[config.mk]
export PLATFORM = asap7
export DESIGN_NAME = fetch_unit
export DESIGN_NICKNAME = d
export VERILOG_FILES = /design/src/rtl/fetch_unit.sv
export SDC_FILE = /design/constraint.sdc
export NUM_CORES = 1
export LEC_CHECK = 0
export BUFFER_PORTS_ARGS = -buffer_cell BUFx2_ASAP7_75t_R
export CORE_MARGIN = 1.5
export CORE_UTILIZATION = 50
export CORNER = WC
export CTS_BUF_LIST = BUFx4_ASAP7_75t_R BUFx8_ASAP7_75t_R
export CTS_CLUSTER_DIAMETER = 40
export DETAILED_ROUTE_END_ITERATION = 12
export PLACE_DENSITY = 0.86
export SLEW_MARGIN = 20
export SYNTH_ARGS = -nofsm -noshare
export SYNTH_HDL_FRONTEND = slang
export SYNTH_SLANG_ARGS = --single-unit
[constraint.sdc]
# times in ps, capacitances in fF
create_clock -name clk -period 1070 [get_ports clk]
set_input_delay 214 -clock clk [delete_from_list [all_inputs] [get_ports clk]]
set_output_delay 214 -clock clk [all_outputs]
set_load 10 [all_outputs]
[src/rtl/fetch_unit.sv]
// Instruction-fetch stage: PC, imem address, IF/ID register with stall, redirect flush
// and an optional halt-word stop compiled in with FETCH_HALT_EN.
module fetch_unit #(
    parameter logic [15:0] RESET_PC  = 16'h0000,
    parameter logic [15:0] HALT_WORD = 16'hFFFF
) (
    input  logic        clk,
    input  logic        reset,
    input  logic        stall,
    input  logic        redirect_valid,
    input  logic [15:0] redirect_target,
    input  logic [15:0] imem_data,
    output logic [15:0] imem_addr,
    output logic [15:0] ir,
    output logic [15:0] ir_pc,
    output logic        ir_valid,
    output logic        halted,
    output logic [15:0] fetch_count
);

`ifdef FETCH_HALT_EN
    localparam bit HaltEn = 1'b1;
`else
    localparam bit HaltEn = 1'b0;
`endif

    typedef enum logic {
        ST_FETCH  = 1'b0,
        ST_HALTED = 1'b1
    } state_e;

    state_e      state_q, state_d;
    logic [15:0] pc_q, pc_d;
    logic [15:0] ir_q, ir_d;
    logic [15:0] ir_pc_q, ir_pc_d;
    logic        ir_valid_q, ir_valid_d;
    logic        halted_q, halted_d;
    logic [15:0] fetch_count_q, fetch_count_d;

    // Next-state: redirect beats halt hold, which beats stall, which beats capture.
    always_comb begin
        state_d       = state_q;
        pc_d          = pc_q;
        ir_d          = ir_q;
        ir_pc_d       = ir_pc_q;
        ir_valid_d    = ir_valid_q;
        halted_d      = halted_q;
        fetch_count_d = fetch_count_q;

        if (redirect_valid) begin
            pc_d       = redirect_target & 16'hFFFE;
            ir_valid_d = 1'b0;
            state_d    = ST_FETCH;
            halted_d   = 1'b0;
        end else if (state_q == ST_HALTED) begin
            ir_valid_d = 1'b0;
        end else if (!stall) begin
            ir_d          = imem_data;
            ir_pc_d       = pc_q;
            ir_valid_d    = 1'b1;
            fetch_count_d = fetch_count_q + 16'd1;
            // A halt word is still delivered, but the PC parks on it.
            if (HaltEn && (imem_data == HALT_WORD)) begin
                state_d  = ST_HALTED;
                halted_d = 1'b1;
            end else begin
                pc_d = pc_q + 16'd2;
            end
        end
    end

    always_ff @(posedge clk) begin
        if (reset) begin
            state_q       <= ST_FETCH;
            pc_q          <= RESET_PC;
            ir_q          <= 16'h0000;
            ir_pc_q       <= 16'h0000;
            ir_valid_q    <= 1'b0;
            halted_q      <= 1'b0;
            fetch_count_q <= 16'h0000;
        end else begin
            state_q       <= state_d;
            pc_q          <= pc_d;
            ir_q          <= ir_d;
            ir_pc_q       <= ir_pc_d;
            ir_valid_q    <= ir_valid_d;
            halted_q      <= halted_d;
            fetch_count_q <= fetch_count_d;
        end
    end

    assign imem_addr   = pc_q;
    assign ir          = ir_q;
    assign ir_pc       = ir_pc_q;
    assign ir_valid    = ir_valid_q;
    assign halted      = HaltEn & halted_q;
    assign fetch_count = fetch_count_q;

endmodule

==> impl_metrics.toml, run 1 <==
[clock_tree]
cts_tree = "done"
ctsHtreeMaxLevel = 3
cts.hold.buffers_added = 0
cts.repair.resized = 0
source_to_sink_clock_delay_at_the_later_pin_of_the_worst_skew_pair_ps = 89
clk_pin_slew_worst_paths_ps = 30
max-clock-path-buffers = 2
post-cts-setup-buffer-count = 0
cts_sinks = 63
cts.root.buffer_cell = "BUFx4"
cts_made_buffers = 9

[final_layout]
mostFrequentLayoutCell = "BUFx2"
layout.nets = 472
final_cell_mix = "98 x BUFx2, 66 x INVx1, 63 x DFFHQNx1"
final_design_area_no_fill_um2 = 52.6
post_route_cells_drive_above_1_share_pct = 43.3
area.growth.synth_to_final_pct = 13.9
filler_cell_count = 481
antenna-diode-count = 0

[power]
switching_portion_of_total_power_pct = 30.9
p_leak_nw = 651
power.share.combinational_pct = 21.7
power_per_standard_cell_area_mw_per_mm2 = 2380
p_sw_mw = 0.0387
vdd.ir_drop.worst_mv = 0.712
internal_mw = 0.0860
seq_power_share_pct = 47.8
clock_power_share_pct = 30.5

[setup_path]
worst_path_largest_cell_delay_ps = 126
critical-path-top-delay-family = "simple AND/OR/NAND/NOR gates"
stages_on_worst_setup_path = 5
worst-path-max-fanout = 39
rr_worst_depth = 4
rr_startpoint = "fetch_count[0]"
dominant_cell_type_by_count_on_the_critical_path = "OR4x1"
cp.required_ps = 1135
cp_slowest_cell = "OR5x1"
arrival_ps = 627
critical_path.endpoint_type = "flip-flop"
worst_r2r_dst = "fetch_count[15]"
critical_path_buf_inv_count = 1
timing_worst_setup_path_type = "input pin to flip-flop"
path_cells = "BUFx2, OR5x1, OR4x1, OR4x1, OAI21x1"
r2r_setup_slack_ps = 641
crit_path_start_kind = "input pin"

[routing]
vias = 3433
detailed_router_iteration_count_before_antenna_repair = 3
routedWlPerCell_um = 1.84
number_of_vias_per_cell = 6.72
antenna_violating_nets_post_route = 0
drt_wl_total_um = 941
detail_route.iter0.violations = 87
drcViolationCount = 0

[yosys]
avgSynthCellArea_um2 = 0.120
postSynthCellCount = 386
async_flop_share_pct = 0
synthesis.area_um2 = 46.1
prevailing_post_synth_register_cell = "DFFHQNx1"
synth.yosys.seq_area_share_pct = 39.8
postSynthRegisterBits = 63
ys_warn_count = 1
yosysUniqueCellTypes = 31

[die]
core_region_area_um2 = 90.3
floorplan.rows = 35
die_w_um = 12.6
die_y_um = 12.6
boundaryPins = 102
dieArea_um2 = 159
initial_core_utilization_pct = 51.1

[outcome]
status = "complete, no violations"

[timing]
final.setup_skew_ps = 5.79
report.final.setup_viol = 0
worstMarginPinSlew_ps = 219
final_min_period_over_clock_period_pct = 52.5
fmax_mhz = 1780
rsz0062_at_grt = "false"
timing.final.crit_period_ps = 562
final.setup.tns_ps = 0
hold_slack_ps = 105
slew_headroom_pct = 31.6
hold_viol_final = 0
fin_worst_setup_slack_ps = 508
slew_viol_final = 0

[worst_hold_path]
holdCritPathClass = "flip-flop to flip-flop"
worstHoldPathCells = 2
timing.hold.worst.start = "fetch_count[5]"
min_to = "fetch_count[5]"

[placed_design]
io_buffers = 97
detailed_place_hpwl_um = 701
dpl_worst_slack_ps = 414
detailed_place.area_um2 = 51.0
gp_routability_congestion = 0.541

[grt]
global_route.overflow_total = 0
globalRouteTotalUtil_pct = 7.20
grt_pass1_wl_um = 1520
largest_net_degree_at_the_start_of_global_routing = 40
grt_pass1_vias = 3206

[job]
maxCapViolations = 0
==> cell families after synthesis <==
logic type,synth area share (%)
compound gates,16.8
xor+xnor,2.43
buf+inv,16.7
flops,39.8
other cells,0.0948
simple gates,24.2
==> metrics by stage <==
stage	util [%]	total power, mW	cells
finish	58.2	0.125	511
global route	58.2	0.129	511
CTS	58.2	0.126	511
detailed placement	56.4	0.0892	495
global placement	56.2	0.0889	493
floorplan	-	0.0855	388
==> power groups by stage <==
| stage | combinational (mW) | clock, mW | sequential [mW] |
|---|---|---|---|
| 2_1_floorplan | 0.0238 | 0 | 0.0617 |
| 3_3_place_gp | 0.0270 | 0 | 0.0619 |
| 3_5_place_dp | 0.0273 | 0 | 0.0620 |
| 4_1_cts | 0.0274 | 0.0386 | 0.0600 |
| 5_1_grt | 0.0283 | 0.0404 | 0.0601 |
| 6_report | 0.0272 | 0.0382 | 0.0600 |
==> flip-flops by register name (all words and copies together), names as in the netlist <==
name         cells
fetch_count     16
ir              16
imem_addr       15
ir_pc           15
ir_valid         1
==> Yosys cell counts, types with 2 or more instances <==
cell / instances / share of area (%)
BUFx2: 59 / 9.3
AND5x1: 2 / 0.51
NOR2x1: 6 / 1.1
NOR3x1: 4 / 1.4
OR4x1: 8 / 1.8
AND3x1: 15 / 2.8
AND2x2: 10 / 1.9
BUFx3: 3 / 0.57
DFFHQNx1: 63 / 40
OR2x2: 7 / 1.3
OR5x1: 4 / 1.0
AOI21x1: 2 / 0.51
OR3x1: 33 / 6.3
NAND2x1: 25 / 4.7
AND4x1: 2 / 0.44
XNOR2x2: 7 / 2.4
OA31x2: 2 / 0.95
OA21x2: 6 / 1.3
AO31x2: 2 / 1.0
AO21x1: 7 / 1.3
OAI21x1: 7 / 1.8
INVx1: 67 / 6.4
OA211x2: 37 / 9.4
==> metal layers <==
layer / up-vias / GRT usage [%] / wire length [um]
M1: 1331 / - / -
M2: 1790 / 15.4 / 354
M3: 239 / 13.3 / 423
M4: 73 / 3.05 / 98
M5: 0 / 3.86 / 65
M6: 0 / 0 / 0
M7: - / 0 / 0
==> worst max path at each step <==
stage / from / end / slack [ps]
after floorplan: redirect_valid / fetch_count[15] / 549
after global placement: redirect_valid / fetch_count[15] / 418
after detailed placement: redirect_valid / fetch_count[15] / 414
after CTS: redirect_valid / fetch_count[15] / 509
after global routing: redirect_valid / fetch_count[15] / 498
final: redirect_valid / fetch_count[15] / 508
==> worst min-delay path: stages, from the launching register on <==
cell and delay [ps]:
DFFHQNx1 86, NAND2x1 17, AND3x1 25
==> layout make-up <==
cell class,instances,area (um2),area share (%)
Multi-Input combinational cell,191,20.0,38.1
Sequential cell,63,18.4,34.9
Timing Repair Buffer,100,7.38,14.0
Inverter,68,3.00,5.71
Tap cell,70,2.04,3.88
Clock buffer,13,1.40,2.66
Clock inverter,3,0.219,0.416
Tie cell,3,0.131,0.250
Power figures use the tool's default switching activity.
==> inputs of run 2 (changes only) <==
Clock period 1070 ps to 590 ps, I/O delays scaled along.
==> impl_metrics.toml, run 2 (same netlist as run 1, synthesis figures left out) <==
[grt]
largest_net_degree_at_the_start_of_global_routing = 41
grt_pass1_wl_um = 1480
global_route.overflow_total = 0
grt_use_m2_pct = 15.5
grt_util_m4_pct = 2.65
grt_pass1_vias = 3113
globalRouteTotalUtil_pct = 7.02
grt_util_m3_pct = 12.7
busiest_layer_in_global_routing = "M2"

[setup_path]
critical_path.endpoint_type = "output port"
crit_path_start_kind = "flip-flop"
worst_path_largest_cell_delay_ps = 125
cp_slowest_cell = "DFFHQNx1"
arrival_ps = 314
r2r_setup_slack_ps = 163
cp.required_ps = 472
critical-path-top-delay-family = "flip-flops"
critical_path_buf_inv_count = 2
timing_worst_setup_path_type = "flip-flop to output port"
worst-path-max-fanout = 8
path_cells = "INVx1, BUFx2"

[timing]
slew_headroom_pct = 40.5
rsz0062_at_grt = "false"
final_min_period_over_clock_period_pct = 73.3
slew_viol_final = 0
final.setup.tns_ps = 0
hold_viol_final = 0
hold_slack_ps = 61.3
worstMarginPinSlew_ps = 190
final.setup_skew_ps = 5.74
fmax_mhz = 2310
report.final.setup_viol = 0
timing.final.crit_period_ps = 432

[clock_tree]
ctsHtreeMaxLevel = 3
cts.repair.resized = 0
clk_pin_slew_worst_paths_ps = 31
cts_sinks = 63
cts.root.buffer_cell = "BUFx4"
cts_tree = "done"
source_to_sink_clock_delay_at_the_later_pin_of_the_worst_skew_pair_ps = 88
max-clock-path-buffers = 2
cts.hold.buffers_added = 0
cts_made_buffers = 9
post-cts-setup-buffer-count = 0

[routing]
detail_route.iter0.violations = 106
drt_wl_total_um = 917
drcViolationCount = 0
number_of_vias_per_cell = 6.50
routedWlPerCell_um = 1.79
antenna_violating_nets_post_route = 0
vias = 3336
detailed_router_iteration_count_before_antenna_repair = 4

[power]
finalPower_mw = 0.222
power_per_standard_cell_area_mw_per_mm2 = 4230
vdd.ir_drop.worst_mv = 1.55
p_leak_nw = 648

[die]
die_w_um = 12.6
dieArea_um2 = 159
die_y_um = 12.6
core_region_area_um2 = 90.3
boundaryPins = 102
floorplan.rows = 35
initial_core_utilization_pct = 51.1

[final_layout]
post_route_cells_drive_above_1_share_pct = 43.6
final_design_area_no_fill_um2 = 52.5
layout.nets = 474
final_cell_mix = "100 x BUFx2, 66 x INVx1, 63 x DFFHQNx1"
finalCoreUtilization_pct = 58.2
mostFrequentLayoutCell = "BUFx2"
area.growth.synth_to_final_pct = 13.8
antenna-diode-count = 0

[placed_design]
io_buffers = 97
detailed_place_hpwl_um = 696
detailed_place.area_um2 = 51.0
gp_routability_congestion = 0.545

[outcome]
status = "complete, no violations"

[worst_hold_path]
holdCritPathClass = "input pin to flip-flop"

[job]
maxCapViolations = 0
==> run 2: stage by stage <==
stage | std cells | setup WS, ps
after floorplan | 388 | 165
after detailed placement | 497 | 104
final | 513 | 158
after global routing | 513 | 147
after CTS | 513 | 156
after global placement | 497 | 107
==> run 2: cell type report <==
| cell class | instances | area, um2 |
|---|---|---|
| Clock buffer | 12 | 1.22 |
| Clock inverter | 4 | 0.262 |
| Fill cell | 501 | 37.8 |
| Inverter | 68 | 3.00 |
| Multi-Input combinational cell | 191 | 20.0 |
| Sequential cell | 63 | 18.4 |
| Tap cell | 70 | 2.04 |
| Tie cell | 3 | 0.131 |
| Timing Repair Buffer | 102 | 7.46 |
==> run 2: worst paths after layout <==
| path | cells past startpoint | startpoint | endpoint |
|---|---|---|---|
| worst max-delay path | 2 | fetch_count[10] | fetch_count[10] |
| worst min-delay path | 3 | redirect_target[12] | imem_addr[12] |
| worst max register to register | 4 | fetch_count[0] | fetch_count[15] |
| worst min register to register | 2 | fetch_count[8] | fetch_count[9] |
==> run 2: power breakdown <==
| part | internal [mW] | total (mW) | switching [mW] |
|---|---|---|---|
| Clock | 0.0302 | 0.0647 | 0.0345 |
| Combinational | 0.0163 | 0.0490 | 0.0322 |
| Sequential | 0.105 | 0.109 | 0.00331 |
==> run 2: worst min-delay path, stage by stage <==
cell and delay, ps:
BUFx2 24, NAND2x1 15, AOI21x1 14
==> run 2: layer usage <==
| metal | share of wire, % | routed length [um] | up-vias |
|---|---|---|---|
| M2 | 40 | 365 | 1721 |
| M3 | 44 | 399 | 209 |
| M6 | 0 | 0 | 0 |
| M1 | - | - | 1335 |
| M7 | 0 | 0 | - |
| M4 | 9.4 | 86 | 71 |
| M5 | 7.1 | 65 | 0 |
==> inputs of run 3 (changes only) <==
Settings changed: CORE_UTILIZATION 50 to 49, PLACE_DENSITY 0.86 to 0.87.
Clock period 590 ps to 393 ps, I/O delays scaled along.
==> impl_metrics.toml, run 3 (same netlist as run 1, synthesis figures left out) <==
[outcome]
status = "complete, no violations"

[power]
internal_mw = 0.232
p_leak_nw = 690
power_per_standard_cell_area_mw_per_mm2 = 6200
p_sw_mw = 0.106
switching_portion_of_total_power_pct = 31.3
seq_power_share_pct = 47.7
clock_power_share_pct = 29.5
power.share.combinational_pct = 22.7
finalPower_mw = 0.339
vdd.ir_drop.worst_mv = 3.00

[final_layout]
layout.cells.non_filler = 539
final_cell_mix = "121 x BUFx2, 65 x INVx1, 63 x DFFHQNx1"
layout.nets = 500
multi_input_area_um2 = 20.0
antenna-diode-count = 0
post_route_cells_drive_above_1_share_pct = 46.9
seq_area_um2 = 18.4
filler_cell_count = 475
area.growth.synth_to_final_pct = 18.5
mostFrequentLayoutCell = "BUFx2"

[die]
die_y_um = 12.7
floorplan.rows = 35
initial_core_utilization_pct = 50.5
core_region_area_um2 = 91.3
boundaryPins = 102
dieArea_um2 = 161
die_w_um = 12.7

[grt]
global_route.overflow_total = 0
grt_pass1_vias = 3368
largest_net_degree_at_the_start_of_global_routing = 26
globalRouteTotalUtil_pct = 7.21
grt_pass1_wl_um = 1550

[timing]
final.setup_skew_ps = 6.23
timing.final.crit_period_ps = 380
hold_slack_ps = 25.0
fmax_mhz = 2630
final_min_period_over_clock_period_pct = 96.8
slew_headroom_pct = 57.8
slew_viol_final = 0
worstMarginPinSlew_ps = 135
rsz0062_at_grt = "false"
fin_worst_setup_slack_ps = 12.7
report.final.setup_viol = 0
hold_viol_final = 0
final.setup.tns_ps = 0

[placed_design]
gp_routability_congestion = 0.527
dpl_worst_slack_ps = -4.76
total_instance_count_after_detailed_placement = 523
io_buffers = 97
detailed_place_hpwl_um = 748

[routing]
drcViolationCount = 0
antenna_violating_nets_post_route = 0
number_of_vias_per_cell = 6.37
vias = 3433
detail_route.iter0.violations = 81
detailed_router_iteration_count_before_antenna_repair = 4
drt_wl_total_um = 964
routedWlPerCell_um = 1.79

[clock_tree]
max-clock-path-buffers = 2
post-cts-setup-buffer-count = 0
cts_tree = "done"
cts.hold.buffers_added = 0
cts_made_buffers = 9
ctsHtreeMaxLevel = 3
cts_sinks = 63
clk_pin_slew_worst_paths_ps = 31
source_to_sink_clock_delay_at_the_later_pin_of_the_worst_skew_pair_ps = 89
cts.root.buffer_cell = "BUFx4"

[setup_path]
crit_path_start_kind = "flip-flop"
timing_worst_setup_path_type = "flip-flop to output port"
path_cells = "BUFx2, INVx1, BUFx3"
critical-path-top-delay-family = "buffers and inverters"
worst-path-max-fanout = 6
arrival_ps = 302
critical_path.endpoint_type = "output port"
cp.required_ps = 314
worst_path_largest_cell_delay_ps = 92
critical_path_buf_inv_count = 3
cp_slowest_cell = "DFFHQNx1"
r2r_setup_slack_ps = 15

[job]
maxCapViolations = 0

[worst_hold_path]
holdCritPathClass = "input pin to flip-flop"
==> run 3: changes by cell type in the layout (fill, tap and decap cells not counted) <==
cell,previous run,this run
BUFx5,0,1
BUFx6f,0,1
BUFx2,100,121
INVx2,4,6
BUFx8,0,1
INVx3,2,1
INVx1,66,65
BUFx3,2,5
BUFx4,12,11
==> run 3: worst paths after layout <==
check	startpoint	endpoint	depth (start not counted)
min	redirect_target[12]	imem_addr[12]	3
max	fetch_count[3]	fetch_count[3]	3
min reg2reg	fetch_count[5]	fetch_count[5]	2
max reg2reg	imem_addr[8]	imem_addr[15]	4
==> run 3: worst register-to-register path: stages, from the launching register on <==
cell,delay (ps)
DFFHQNx1,93
OR5x1,112
OR5x1,91
AND4x1,34
OR3x1,41
==> run 3: routing by layer <==
| metal | up-vias | wire, um | GRT usage (%) |
|---|---|---|---|
| M1 | 1387 | - | - |
| M2 | 1748 | 360 | 15.8 |
| M3 | 230 | 434 | 13.5 |
| M4 | 68 | 105 | 2.80 |
| M5 | 0 | 65 | 3.40 |
| M6 | 0 | 0 | 0 |
| M7 | - | 0 | 0 |
==> run 3: per-stage QoR <==
stage | area [um2] | utilization, %
floorplan | 46.2 | -
finish | 54.7 | 59.8
detailed placement | 53.1 | 58.1
CTS | 54.6 | 59.8
global placement | 53.1 | 58.1
global route | 54.7 | 59.8
==> run 3: power groups by stage <==
stage	Combinational [mW]	Sequential (mW)	Clock, mW
CTS	0.0773	0.162	0.101
finish	0.0771	0.162	0.100
global placement	0.0766	0.167	0
floorplan	0.0641	0.168	0
global route	0.0801	0.162	0.106
detailed placement	0.0772	0.167	0
==> run 3: repair_timing <==
item	CTS	global route
setup endpoints to repair	0	4
gates resized for setup	0	4
endpoints found under the hold margin	0	0
==> run 3: cell type report <==
type	instances	area share, %
Inverter	68	5.52
Clock inverter	4	0.453
Sequential cell	63	33.6
Tap cell	70	3.73
Multi-Input combinational cell	191	36.6
Clock buffer	12	2.37
Timing Repair Buffer	128	17.4
Tie cell	3	0.240
